<file path="src/rtl/capture_core_pkg.sv">
// Shared encodings for the input-capture core and its edge-detect front end.
package capture_core_pkg;

    typedef enum logic [1:0] {
        ST_IDLE    = 2'd0,
        ST_ARMED   = 2'd1,
        ST_MEASURE = 2'd2,
        ST_DONE    = 2'd3
    } state_t;

    localparam logic [1:0] EDGE_RISE = 2'd0;
    localparam logic [1:0] EDGE_FALL = 2'd1;
    localparam logic [1:0] EDGE_BOTH = 2'd2;

endpackage

</file>
<file path="src/rtl/sync_edge_detect.sv">
// Synchronizes an asynchronous input and emits a one-cycle pulse on the selected edge type.
module sync_edge_detect
    import capture_core_pkg::*;
#(
    parameter int unsigned SYNC_STAGES = 2
) (
    input  logic       i_clk,
    input  logic       i_rst,
    input  logic       i_in,
    input  logic [1:0] i_edge_sel,
    output logic       o_edge_c
);

    logic [SYNC_STAGES-1:0] sync_q;
    logic                   prev_q;
    logic                   level;

    always_ff @(posedge i_clk) begin
        if (i_rst) begin
            sync_q <= '0;
            prev_q <= 1'b0;
        end else begin
            sync_q <= {sync_q[SYNC_STAGES-2:0], i_in};
            prev_q <= sync_q[SYNC_STAGES-1];
        end
    end

    // Reserved select code falls back to rising-edge detection.
    always_comb begin
        level = sync_q[SYNC_STAGES-1];
        case (i_edge_sel)
            EDGE_FALL: o_edge_c = ~level & prev_q;
            EDGE_BOTH: o_edge_c = level ^ prev_q;
            default:   o_edge_c = level & ~prev_q;
        endcase
    end

endmodule

</file>
<file path="src/rtl/capture_core.sv">
// Input-capture core: measures cycles between qualifying edges and latches the period with a sticky interrupt.
module capture_core
    import capture_core_pkg::*;
#(
    parameter int unsigned WIDTH       = 16,
    parameter int unsigned SYNC_STAGES = 2
) (
    input  logic             i_clk,
    input  logic             i_rst,
    input  logic             i_capture_en,
    input  logic             i_cont,
    input  logic [1:0]       i_edge_sel,
    input  logic             i_irq_clear,
    input  logic             i_capture_in,
    output logic [WIDTH-1:0] o_capture,
    output logic             o_irq,
    output logic             o_overflow,
    output logic             o_busy
);

    localparam logic [WIDTH-1:0] CNT_MAX = '1;

    state_t           state_q, state_d;
    logic [WIDTH-1:0] cnt_q, cnt_d;
    logic [WIDTH-1:0] capture_d;
    logic             irq_d, ovf_d, busy_d;
    logic             edge_c;

    sync_edge_detect #(
        .SYNC_STAGES(SYNC_STAGES)
    ) u_sync_edge (
        .i_clk     (i_clk),
        .i_rst     (i_rst),
        .i_in      (i_capture_in),
        .i_edge_sel(i_edge_sel),
        .o_edge_c  (edge_c)
    );

    always_ff @(posedge i_clk) begin
        if (i_rst) begin
            state_q    <= ST_IDLE;
            cnt_q      <= '0;
            o_capture  <= '0;
            o_irq      <= 1'b0;
            o_overflow <= 1'b0;
            o_busy     <= 1'b0;
        end else begin
            state_q    <= state_d;
            cnt_q      <= cnt_d;
            o_capture  <= capture_d;
            o_irq      <= irq_d;
            o_overflow <= ovf_d;
            o_busy     <= busy_d;
        end
    end

    // Next-state, counter and result logic; a capture overrides a same-cycle clear.
    always_comb begin
        state_d   = state_q;
        cnt_d     = cnt_q;
        capture_d = o_capture;
        irq_d     = o_irq;
        ovf_d     = o_overflow;

        if (i_irq_clear) begin
            irq_d = 1'b0;
            ovf_d = 1'b0;
        end

        case (state_q)
            ST_IDLE: begin
                cnt_d   = '0;
                irq_d   = 1'b0;
                ovf_d   = 1'b0;
                state_d = ST_ARMED;
            end
            ST_ARMED: begin
                cnt_d = '0;
                if (edge_c) begin
                    state_d = ST_MEASURE;
                end
            end
            ST_MEASURE: begin
                if (edge_c) begin
                    capture_d = (cnt_q == CNT_MAX) ? CNT_MAX : cnt_q + WIDTH'(1);
                    irq_d     = 1'b1;
                    if (cnt_q >= CNT_MAX - WIDTH'(1)) begin
                        ovf_d = 1'b1;
                    end
                    cnt_d   = '0;
                    state_d = i_cont ? ST_MEASURE : ST_DONE;
                end else if (cnt_q != CNT_MAX) begin
                    cnt_d = cnt_q + WIDTH'(1);
                end
            end
            ST_DONE: begin
                if (i_irq_clear) begin
                    state_d = ST_ARMED;
                end
            end
            default: state_d = ST_IDLE;
        endcase

        if (!i_capture_en) begin
            state_d = ST_IDLE;
            cnt_d   = '0;
            irq_d   = 1'b0;
            ovf_d   = 1'b0;
        end

        busy_d = (state_d == ST_ARMED) || (state_d == ST_MEASURE);
    end

endmodule

</file>
<file path="config.mk">
export PLATFORM = asap7
export DESIGN_NAME = capture_core
export DESIGN_NICKNAME = d
export VERILOG_FILES = /design/src/rtl/capture_core_pkg.sv /design/src/rtl/sync_edge_detect.sv /design/src/rtl/capture_core.sv
export SDC_FILE = /design/constraint.sdc
export NUM_CORES = 1
export LEC_CHECK = 0
export ABC_CLOCK_PERIOD_IN_PS = 410
export BUFFER_PORTS_ARGS = -buffer_cell BUFx2_ASAP7_75t_R
export CAP_MARGIN = 20
export CORE_MARGIN = 3
export CORE_UTILIZATION = 50
export CORNER = BC
export CTS_CLUSTER_DIAMETER = 15
export DETAILED_ROUTE_END_ITERATION = 16
export PLACE_DENSITY = 0.81
export SLEW_MARGIN = 20
export SYNTH_ARGS = -nofsm -noshare
export SYNTH_HDL_FRONTEND = slang
export SYNTH_HIERARCHICAL = 1
export SYNTH_MINIMUM_KEEP_SIZE = 0
export SYNTH_SLANG_ARGS = --single-unit
export TNS_END_PERCENT = 5
</file>
<file path="constraint.sdc">
# times in ps, capacitances in fF
create_clock -name i_clk -period 410 [get_ports i_clk]
set_input_delay 41 -clock i_clk [delete_from_list [all_inputs] [get_ports i_clk]]
set_output_delay 41 -clock i_clk [all_outputs]
set_load 2 [all_outputs]
</file>
# Word-level counts from Yosys, hierarchy flattened
# Index checks and enable logic that the tools add are counted.
dict set report totals {
  out_inout_bits 19
  ff_bits 40
  inputBits 8
}
dict set report op_classes {
  order_cmp 1
  n_reduce_logical 7
  n_eq_ne 10
  n_bitwise 6
  n_addsub 1
  mux 18
}
# operator n
set ops {}
lappend ops {{2-to-1 mux 16 bit} 3}
lappend ops {{one-hot mux 16 bit (2 select lines)} 1}
lappend ops {{adder 16 x 1 -> 16 bit, second input constant} 1}
lappend ops {{== test 16 bit, second input constant} 1}
lappend ops {{greater-or-equal comparator 16 bit, second input constant} 1}
lappend ops {{!= test 16 bit, second input constant} 1}
lappend ops {{== test 2 bit, second input constant} 4}
lappend ops {{2-to-1 mux 2 bit} 4}
lappend ops {{one-hot mux 2 bit (4 select lines)} 1}
lappend ops {{== test 2 x 1 -> 1 bit, second input constant} 3}
lappend ops {{2-to-1 mux 1 bit} 6}
lappend ops {{one-hot mux 1 bit (2 select lines)} 3}
lappend ops {{AND reduction 2 bit} 2}
lappend ops {{OR reduction 2 bit} 2}
lappend ops {{!= test 3 bit, second input constant} 1}
lappend ops {{inverter 1 bit} 3}
lappend ops {{AND 1 bit} 2}
lappend ops {{logical NOT 2 bit} 1}
lappend ops {{nonzero test 2 bit} 1}
lappend ops {{logical OR 1 bit} 1}
lappend ops {{XOR 1 bit} 1}

# Logic depth before layout (Yosys ltp)
# Gate-level depths: netlist (run 1).
dict set report depth {
  depth_word 8
  depth_mapped 9
  mapped_depth_nobuf 8
}

# Cells and area by module
# The synthesis (run 1) kept the hierarchy.
# mod n_inst cells_per_inst seq_area_each_um2 area_per_inst_um2
set modules_own_cells {}
lappend modules_own_cells {capture_core 1 215 10.789 28.635}
lappend modules_own_cells {sync_edge_detect 1 13 0.875 1.750}

# Worst setup path before layout (run 1)
# Ideal clock, no wire load.
dict set report synth_timing {
  path_kind {in2reg}
  start {in i_edge_sel[0]}
  end {reg o_overflow}
  setup_slack_ps 190.6
  t_arrival_ps 204.2
  cell_stages 9
  required_ps 394.8
  setup_time_ps 15.2
  cell_sequence {XOR2x1 -> AND3x1 -> AO21x2 -> INVx1 -> OR3x1 -> BUFx2 -> OR5x1 -> OAI22x1 -> OA211x2}
}
dict set report synth_via {
  elab_chain_len 4
}
# element line
set synth_lines {}
lappend synth_lines {{from (decl)} capture_core.sv:12} ;# input logic [1:0] i_edge_sel,
lappend synth_lines {{== test 2 bit / == test 2 x 1 -> 1 bit (equally long branches)} sync_edge_detect.sv:31} ;# case (i_edge_sel)
lappend synth_lines {{one-hot mux 1 bit (2 select lines) *} sync_edge_detect.sv:31}
lappend synth_lines {{net edge_c} capture_core.sv:27} ;# logic edge_c;
lappend synth_lines {{2-to-1 mux 1 bit *} capture_core.sv:84} ;# if (edge_c) begin
lappend synth_lines {{one-hot mux 1 bit (2 select lines) *} capture_core.sv:70} ;# case (state_q)
lappend synth_lines {{to (signal assigned)} capture_core.sv:52} ;# o_overflow <= ovf_d;
lappend synth_lines {{to (decl)} capture_core.sv:17} ;# output logic o_overflow,
# The timed path passes the listed nets; every way through them passes the cells marked *.
# A chain may end at the register's enable or synchronous reset.

# Worst setup path after layout (run 1)
dict set report layout_timing {
  start {reg u_sync_edge.sync_q[1]}
  end {reg o_overflow}
}
dict set report layout_via {
  elab_chain_len 5
}
# element line
set layout_lines {}
lappend layout_lines {{from (decl)} sync_edge_detect.sv:14} ;# logic [SYNC_STAGES-1:0] sync_q;
lappend layout_lines {{from (signal assigned)} sync_edge_detect.sv:23} ;# sync_q <= {sync_q[SYNC_STAGES-2:0], i_in};
lappend layout_lines {{inverter 1 bit} sync_edge_detect.sv:32} ;# EDGE_FALL: o_edge_c = ~level & prev_q;
lappend layout_lines {{AND 1 bit} sync_edge_detect.sv:32}
lappend layout_lines {{one-hot mux 1 bit (2 select lines) *} sync_edge_detect.sv:31}
lappend layout_lines {{net edge_c} capture_core.sv:27}
lappend layout_lines {{2-to-1 mux 1 bit *} capture_core.sv:84}
lappend layout_lines {{one-hot mux 1 bit (2 select lines) *} capture_core.sv:70}
# Marked as above.

==> results of run 1 <==
## power breakdown
| part | internal (W) | switching [W] |
|---|---|---|
| sequential | 0.000147 | 0.000000730 |
| combinational | 0.00000359 | 0.00000646 |
| clock | 0.0000296 | 0.0000492 |
## registers in the layout (all words and copies together), names as in the netlist
| signal | count |
|---|---|
| o_busy | 1 |
| cnt_q | 16 |
| u_sync_edge/sync_q | 2 |
| state_q | 2 |
| o_irq | 1 |
| u_sync_edge/prev_q | 1 |
| o_capture | 16 |
| o_overflow | 1 |
## cell type report
class | count | share of cell area (%)
Clock buffer | 7 | 1.80
Clock inverter | 1 | 0.220
Inverter | 44 | 5.80
Multi-Input combinational cell | 129 | 46.5
Sequential cell | 40 | 35.2
Tap cell | 54 | 4.75
Timing Repair Buffer | 26 | 5.71
## worst paths after layout
kind                           endpoint  slack [ps]                  start  depth (start not counted)
hold reg to reg   u_sync_edge/sync_q[1]          35  u_sync_edge/sync_q[0]                          1
hold / removal    u_sync_edge/sync_q[0]          11           i_capture_in                          2
setup reg to reg             o_overflow         165  u_sync_edge/sync_q[1]                          7
setup / recovery             o_overflow         165  u_sync_edge/sync_q[1]                          7
## layout by cell type (no fill, tap or decap), drive strengths merged
cell type / count
INV: 45
DFFHQN: 40
BUF: 33
AND3: 16
AOI221: 14
AO21: 13
XNOR2: 10
AO32: 10
NOR2: 8
OR4: 8
OR3: 7
OR2: 6
AND2: 5
OAI21: 5
OA21: 4
OA211: 4
OAI22: 4
NAND2: 4
OR5: 2
AOI21: 2
AND5: 2
AND4: 2
AOI211: 1
OA31: 1
XOR2: 1
## stage by stage
step / total power [W] / util (%)
global placement: 0.000163 / 57.7
global route: 0.000243 / 58.9
finish: 0.000236 / 58.9
detailed placement: 0.000164 / 57.7
floorplan: 0.000161 / -
CTS: 0.000238 / 58.9
## cell families (layout without fill, tap and decap cells)
kind of cell / count (synthesis) / in the layout / synth area share [%]
buffers and inverters: 59 / 78 / 10.8
AO/OA/AOI/OAI: 58 / 58 / 25.8
XOR/XNOR: 11 / 11 / 5.85
AND/OR/NAND/NOR: 60 / 60 / 19.1
flip-flops: 40 / 40 / 38.4
## layer usage
metal	up-vias	global-route usage [%]	share of wire [%]
M2	1063	7.59	38
M7	-	0	0
M3	120	6.41	45
M5	0	1.21	4.0
M1	830	-	-
M4	23	2.01	12
M6	0	0	0
## worst max-delay path: stages (launching register included)
cell and delay, ps:
DFFHQNx1 49, AND3x1 21, AO21x2 17, INVx1 11
OR3x1 61, OR5x1 44, OAI22x1 12, OA211x2 20
==> metrics.cfg, run 1 <==
[cells_and_area]
nets=254
fill_cells=308
fin_area_um2=33.2
num_antenna_cells=0
instances_no_fill=301
drive_above_1_share_pct=29.6
regArea_um2=11.7
area_growth_pct=9.16
multi_input_area_um2=15.4

[setup_path]
worstSetupStartpointType=flip-flop
crit_arrival_ps=277
critPathMaxFanout=16
required_ps=442
critPathKind=flip-flop to flip-flop
worst_setup_path_end_kind=flip-flop

[logic_synthesis]
synth_ff_type=DFFHQNx1
synthTopCellsByArea=DFFHQNx1 (38%), AOI221x1 (9.4%), INVx1 (6.3%)
synth_top_area_share_pct=38.4
syn_nets=236
ys_types=34
synth_area_per_cell_um2=0.133
ys_warn_count=33
synthArstFlopShare_pct=0
yosysTopAreaCell=DFFHQNx1
syn_inst=228
synth-seq-area-share_pct=38.4
yosysMostFrequentCell=INVx1
syn_area_um2=30.4
synth_common_cells=INVx1 (44), DFFHQNx1 (40), AND3x1 (16), AOI221x1 (14), AO21x1 (12)
ys_seq_elements=40

[detailed_routing]
wl_m3_um=247
drt_drc_violations_left=0
route.m4.wl_um=65
drt_pre_antenna_iters=3
drt-m2-wl_um=208
drtIter0Drc=41
wl_um=544
avgViaCountPerCell=6.76
vias=2036
antenna_left=0
wire_per_inst_um=1.81

[sta]
tightest_slew_ps=113
setup_violations=0
final.period_utilization_pct=59.8
hold_viol_final=0
maxSlewViolCount=0
rsz0062_at_grt=false
worst_clock_skew_ps=4.01
setup_slack_ps=165
max_slew_margin_pct=64.7
fin_crit_ps=245
whs_ps=11.2
timing.fmax_ghz=4.08
fin_setup_tns_ps=0

[pwr]
power_density_nw_per_um2=7130
vdd_drop_max_v=0.00147
total_leakage_power_nw=19.7

[die]
die_area_um2=190
initial_core_util_pct=54.0
ios=27
die-height_um=13.8
fp.coreArea_um2=56.3
rows=27
die_x_um=13.8

[global_route]
grt_usage_pct=3.52
grt_max_degree=22
grt_pass1_wl_um=906
grt_pass1_vias=1905
grt.overflow.total=0

[cts]
cts_setup_buffers=0
ctsResizeCount=0
cts_hold_buf=0
cts_buffers=5
clock_latency_ps=40
clockBufferDepth=2
root_buffer=BUFx2
numClockSinks=40
cts_htree_levels=2
path_clk_slew_ps=27
cts_tree=done

[worst_hold_path]
hold_path.class=primary input to flip-flop

[outcome]
status=completed

[placement]
portBuffers=26
dp_hpwl_um=401
place_inst=293
place.gp.congestion=0.520
placed_cell_area_um2=32.5
place_ws_ps=139

[run]
maxCapViolCount=0

Power figures use the tool's default switching activity.
==> run 2: changes to the inputs <==
ABC_CLOCK_PERIOD_IN_PS = 220   (was 410)
PLACE_DENSITY = 0.83   (was 0.81)
clock period = 220 ps   (was 410 ps; I/O delays follow)
==> metrics.cfg, run 2 (synthesis gave the netlist of run 1 again) <==
[outcome]
status=completed

[global_route]
grt_usage_pct=3.65
grt_pass1_vias=1996
grt_max_degree=22
grt.overflow.total=0
grt_pass1_wl_um=928

[cts]
clock_latency_ps=39
path_clk_slew_ps=23
root_buffer=BUFx2
cts_buffers=5
cts_htree_levels=2
cts_tree=done
clockBufferDepth=2
cts_setup_buffers=0
numClockSinks=40

[setup_path]
required_ps=251
critPathMaxFanout=21
r2r_slack_ps=9
r2r-start=u_sync_edge/sync_q[1]
rr_worst_depth=7
critical_path_buf_inv_count=1
worst_setup_path_end_kind=flip-flop
path_cells=AND3x1, AO21x2, OR5x1, AOI21x1, BUFx6f, AND5x1, AO21x1
critical_path.top_delay_family=simple AND/OR/NAND/NOR gates
rr_endpoint=cnt_q[5]
crit_arrival_ps=242
critPathKind=flip-flop to flip-flop
cpPeakStageDelay_ps=47
worstSetupStartpointType=flip-flop
slowest_stage=DFFHQNx1

[detailed_routing]
avgViaCountPerCell=6.87
wire_per_inst_um=1.82
drt_drc_violations_left=0
drt_pre_antenna_iters=4
antenna_left=0
vias=2186
drtIter0Drc=60
wl_um=579

[placement]
portBuffers=26
place.gp.congestion=0.525
dp_hpwl_um=444
place_ws_ps=0.252

[sta]
fin_setup_tns_ps=0
rsz0062_at_grt=false
maxSlewViolCount=0
tightest_slew_ps=61.3
setup_violations=0
final.period_utilization_pct=95.7
hold_viol_final=0
fin_crit_ps=211
setup_slack_ps=9.41
timing.fmax_ghz=4.75
worst_clock_skew_ps=2.89
max_slew_margin_pct=80.8

[worst_hold_path]
min_delay_path_depth=3
holdPathEnd=u_sync_edge/sync_q[0]
hp-start=i_capture_in
hold_path.class=primary input to flip-flop

[pwr]
vdd_drop_max_v=0.00246
total_leakage_power_nw=22.1
power_density_nw_per_um2=11800

[run]
maxCapViolCount=0

[die]
initial_core_util_pct=54.0
ios=27
die_area_um2=190
die_x_um=13.8
fp.coreArea_um2=56.3
rows=27
die-height_um=13.8

[cells_and_area]
area_growth_pct=14.1
nets=274
final_common_cell=INVx1
largestRegisters=cnt_q: 16 flops, o_capture: 16 flops
drive_above_1_share_pct=34.1
num_antenna_cells=0
final_cell_mix=INVx1 (44), DFFHQNx1 (40), BUFx2 (32)

[run 2: cell types whose count changed in the layout (fill, tap and decap cells not counted)]
cell / change
BUFx4f: -2
BUFx2: +1
INVx3: -1
BUFx3: +18
BUFx6f: +1
[run 2: metal layers]
metal | vias to the layer above | wire length, µm | track usage (%)
M5 | 2 | 23 | 1.39
M1 | 866 | - | -
M4 | 28 | 72 | 1.72
M6 | 0 | 0 | 0
M3 | 149 | 272 | 6.89
M2 | 1141 | 210 | 7.80
M7 | - | 0 | 0
[run 2: tightest hold or removal path: stages]
cell and delay (ps):
BUFx2 10, BUFx2 12, AND2x2 13
[run 2: through the flow]
stage / instance area [µm²] / util [%] / total power [W] / cells / hold WS [ps]
after floorplan: 30.4 / - / 0.000300 / 228 / 17.2
after global placement: 34.2 / 60.8 / 0.000306 / 312 / 33.2
after detailed placement: 34.2 / 60.8 / 0.000307 / 312 / 33.4
after CTS: 34.7 / 61.6 / 0.000410 / 318 / 4.74
after global routing: 34.7 / 61.6 / 0.000417 / 318 / 3.74
final: 34.7 / 61.6 / 0.000409 / 318 / 5.70
[run 2: area by class of cell]
type / instances / area (µm²)
inverters: 44 / 1.92
well taps: 54 / 1.57
fillers: 292 / 21.6
flip-flops and latches: 40 / 11.7
repair buffers: 46 / 3.69
clock buffers: 5 / 0.365
multi-input cells: 129 / 15.4
[run 2: what timing repair did]
item / 4_1_cts / 5_1_grt
hold buffers: 1 / 0
endpoints found under the hold margin: 1 / 0
gates resized for setup: 0 / 0
[run 2: worst max path at each step]
stage | cells after the start | from | slack, ps | to
floorplan | 8 | u_sync_edge/sync_q[1] | 10 | o_overflow
global placement | 9 | i_edge_sel[0] | 3 | cnt_q[5]
detailed placement | 9 | i_edge_sel[0] | 0.3 | cnt_q[5]
CTS | 7 | u_sync_edge/sync_q[1] | 12 | cnt_q[5]
global route | 7 | u_sync_edge/sync_q[1] | 5 | cnt_q[5]
finish | 7 | u_sync_edge/sync_q[1] | 9 | cnt_q[5]
[run 2: power by group]
group	leakage (nW)	internal [W]	switching [W]
Combinational	15.3	0.00000841	0.0000124
Sequential	6.58	0.000273	0.00000133
Clock	0.217	0.0000310	0.0000824
Total	22.1	0.000313	0.0000961
==> run 3: changes to the inputs <==
ABC_CLOCK_PERIOD_IN_PS = 225   (was 220)
CELL_PAD_IN_SITES_DETAIL_PLACEMENT = 0   (was not set)
CELL_PAD_IN_SITES_GLOBAL_PLACEMENT = 1   (was not set)
CORE_UTILIZATION = 46   (was 50)
PLACE_DENSITY = 0.89   (was 0.83)
clock period = 225 ps   (was 220 ps; I/O delays follow)
==> metrics.cfg, run 3 (synthesis gave the netlist of run 1 again) <==
[placement]
place_inst=313
place.gp.congestion=0.519
placed_cell_area_um2=34.1
portBuffers=26
dp_hpwl_um=451

[cells_and_area]
final_cell_mix=INVx1 (44), DFFHQNx1 (40), BUFx2 (32)
final_common_cell=INVx1
instances_no_fill=322
largestRegisters=cnt_q: 16 flops, o_capture: 16 flops
area_growth_pct=16.8
fin_area_um2=35.5
fill_cells=352
drive_above_1_share_pct=34.1
nets=271
num_antenna_cells=0

[sta]
hold_viol_final=0
fin_crit_ps=212
timing.fmax_ghz=4.73
final.period_utilization_pct=94.0
fin_setup_tns_ps=0
max_slew_margin_pct=80.8
rsz0062_at_grt=false
maxSlewViolCount=0
tightest_slew_ps=61.4
setup_violations=0
worst_clock_skew_ps=3.67

[global_route]
grt_pass1_vias=2002
grt.overflow.total=0
grt_pass1_wl_um=951
grt_usage_pct=3.65
grt_max_degree=22

[pwr]
comb_power_share_pct=3.6
p_sw_w=0.000110
p_seq_share_pct=49.4
total_leakage_power_nw=22.7
internal_power_w=0.000434
clkPwrFrac_pct=47.0
vdd_drop_max_v=0.00432
power_density_nw_per_um2=15300
switching_share_pct=20.2

[detailed_routing]
wire_per_inst_um=1.84
vias=2124
wl_um=591
antenna_left=0
avgViaCountPerCell=6.60
drt_pre_antenna_iters=2
drt_drc_violations_left=0
drtIter0Drc=56

[setup_path]
critPathKind=flip-flop to flip-flop
cpPeakStageDelay_ps=48
path_cells=AND3x1, AO21x2, OR5x1, AOI21x1, BUFx6f, AND5x1, AO21x1
required_ps=258
slowest_stage=DFFHQNx1
critPathMaxFanout=21
rr_worst_depth=7
worst_setup_path_end_kind=flip-flop
worstSetupStartpointType=flip-flop
crit_arrival_ps=245

[cts]
cts_setup_buffers=0
cts_buffers=5
cts_tree=done
path_clk_slew_ps=28
cts_hold_buf=1
numClockSinks=40
clockBufferDepth=2
root_buffer=BUFx2
ctsResizeCount=0
cts_htree_levels=2
clock_latency_ps=41

[die]
fp.coreArea_um2=63.4
die_area_um2=200
initial_core_util_pct=47.9
rows=29
ios=27
die_x_um=14.1
die-height_um=14.1

[run]
maxCapViolCount=0

[outcome]
status=completed

[worst_hold_path]
min_delay_path_depth=3
hold_path.class=primary input to flip-flop

==> run 3: cell types whose count changed in the layout (fill, tap and decap cells not counted) <==
cell,delta
BUFx24,+2
BUFx3,-3
BUFx4f,+1
==> run 3: power groups by stage <==
stage | sequential [W] | combinational, W | clock, W
after floorplan | 0.000279 | 0.0000138 | 0
after global placement | 0.000280 | 0.0000194 | 0
after detailed placement | 0.000280 | 0.0000196 | 0
after CTS | 0.000269 | 0.0000200 | 0.000258
after global routing | 0.000269 | 0.0000208 | 0.000266
final | 0.000269 | 0.0000198 | 0.000256
==> run 3: worst max-delay path: cells and delay by family (launching register included) <==
kind	cells	cell delay, ps
flops	1	48
buf+inv	1	18
simple gates	3	84
compound gates	3	48
==> run 3: worst paths after layout <==
path / endpoint / startpoint / slack (ps)
worst min-delay path: u_sync_edge/sync_q[0] / i_capture_in / 4
worst max-delay path: cnt_q[5] / u_sync_edge/sync_q[1] / 13
worst min register to register: u_sync_edge/sync_q[1] / u_sync_edge/sync_q[0] / 34
worst max register to register: cnt_q[5] / u_sync_edge/sync_q[1] / 13
==> run 3: area by class of cell <==
| type | instances | area (µm²) | area share (%) |
|---|---|---|---|
| clock buffers | 8 | 1.36 | 3.82 |
| inverters | 44 | 1.92 | 5.42 |
| flip-flops and latches | 40 | 11.7 | 32.9 |
| repair buffers | 43 | 3.43 | 9.65 |
| multi-input cells | 129 | 15.4 | 43.5 |
| well taps | 58 | 1.69 | 4.76 |
==> run 3: through the flow <==
stage / total power [W] / hold WS [ps] / worst slack (ps) / utilization [%]
after floorplan: 0.000293 / 17.7 / 15.0 / -
after global placement: 0.000299 / 33.1 / 7.61 / 53.7
after detailed placement: 0.000299 / 33.7 / 5.17 / 53.7
after CTS: 0.000547 / 3.39 / 16.3 / 56.0
after global routing: 0.000556 / 2.63 / 8.51 / 56.0
final: 0.000545 / 4.46 / 13.4 / 56.0
==> run 3: layer usage <==
layer	part of all wire [%]	track usage, %	wire (µm)
M2	41	7.77	242
M3	48	7.19	282
M4	8.5	1.80	50
M5	2.5	0.917	15
M6	0	0	0
M7	0	0	0
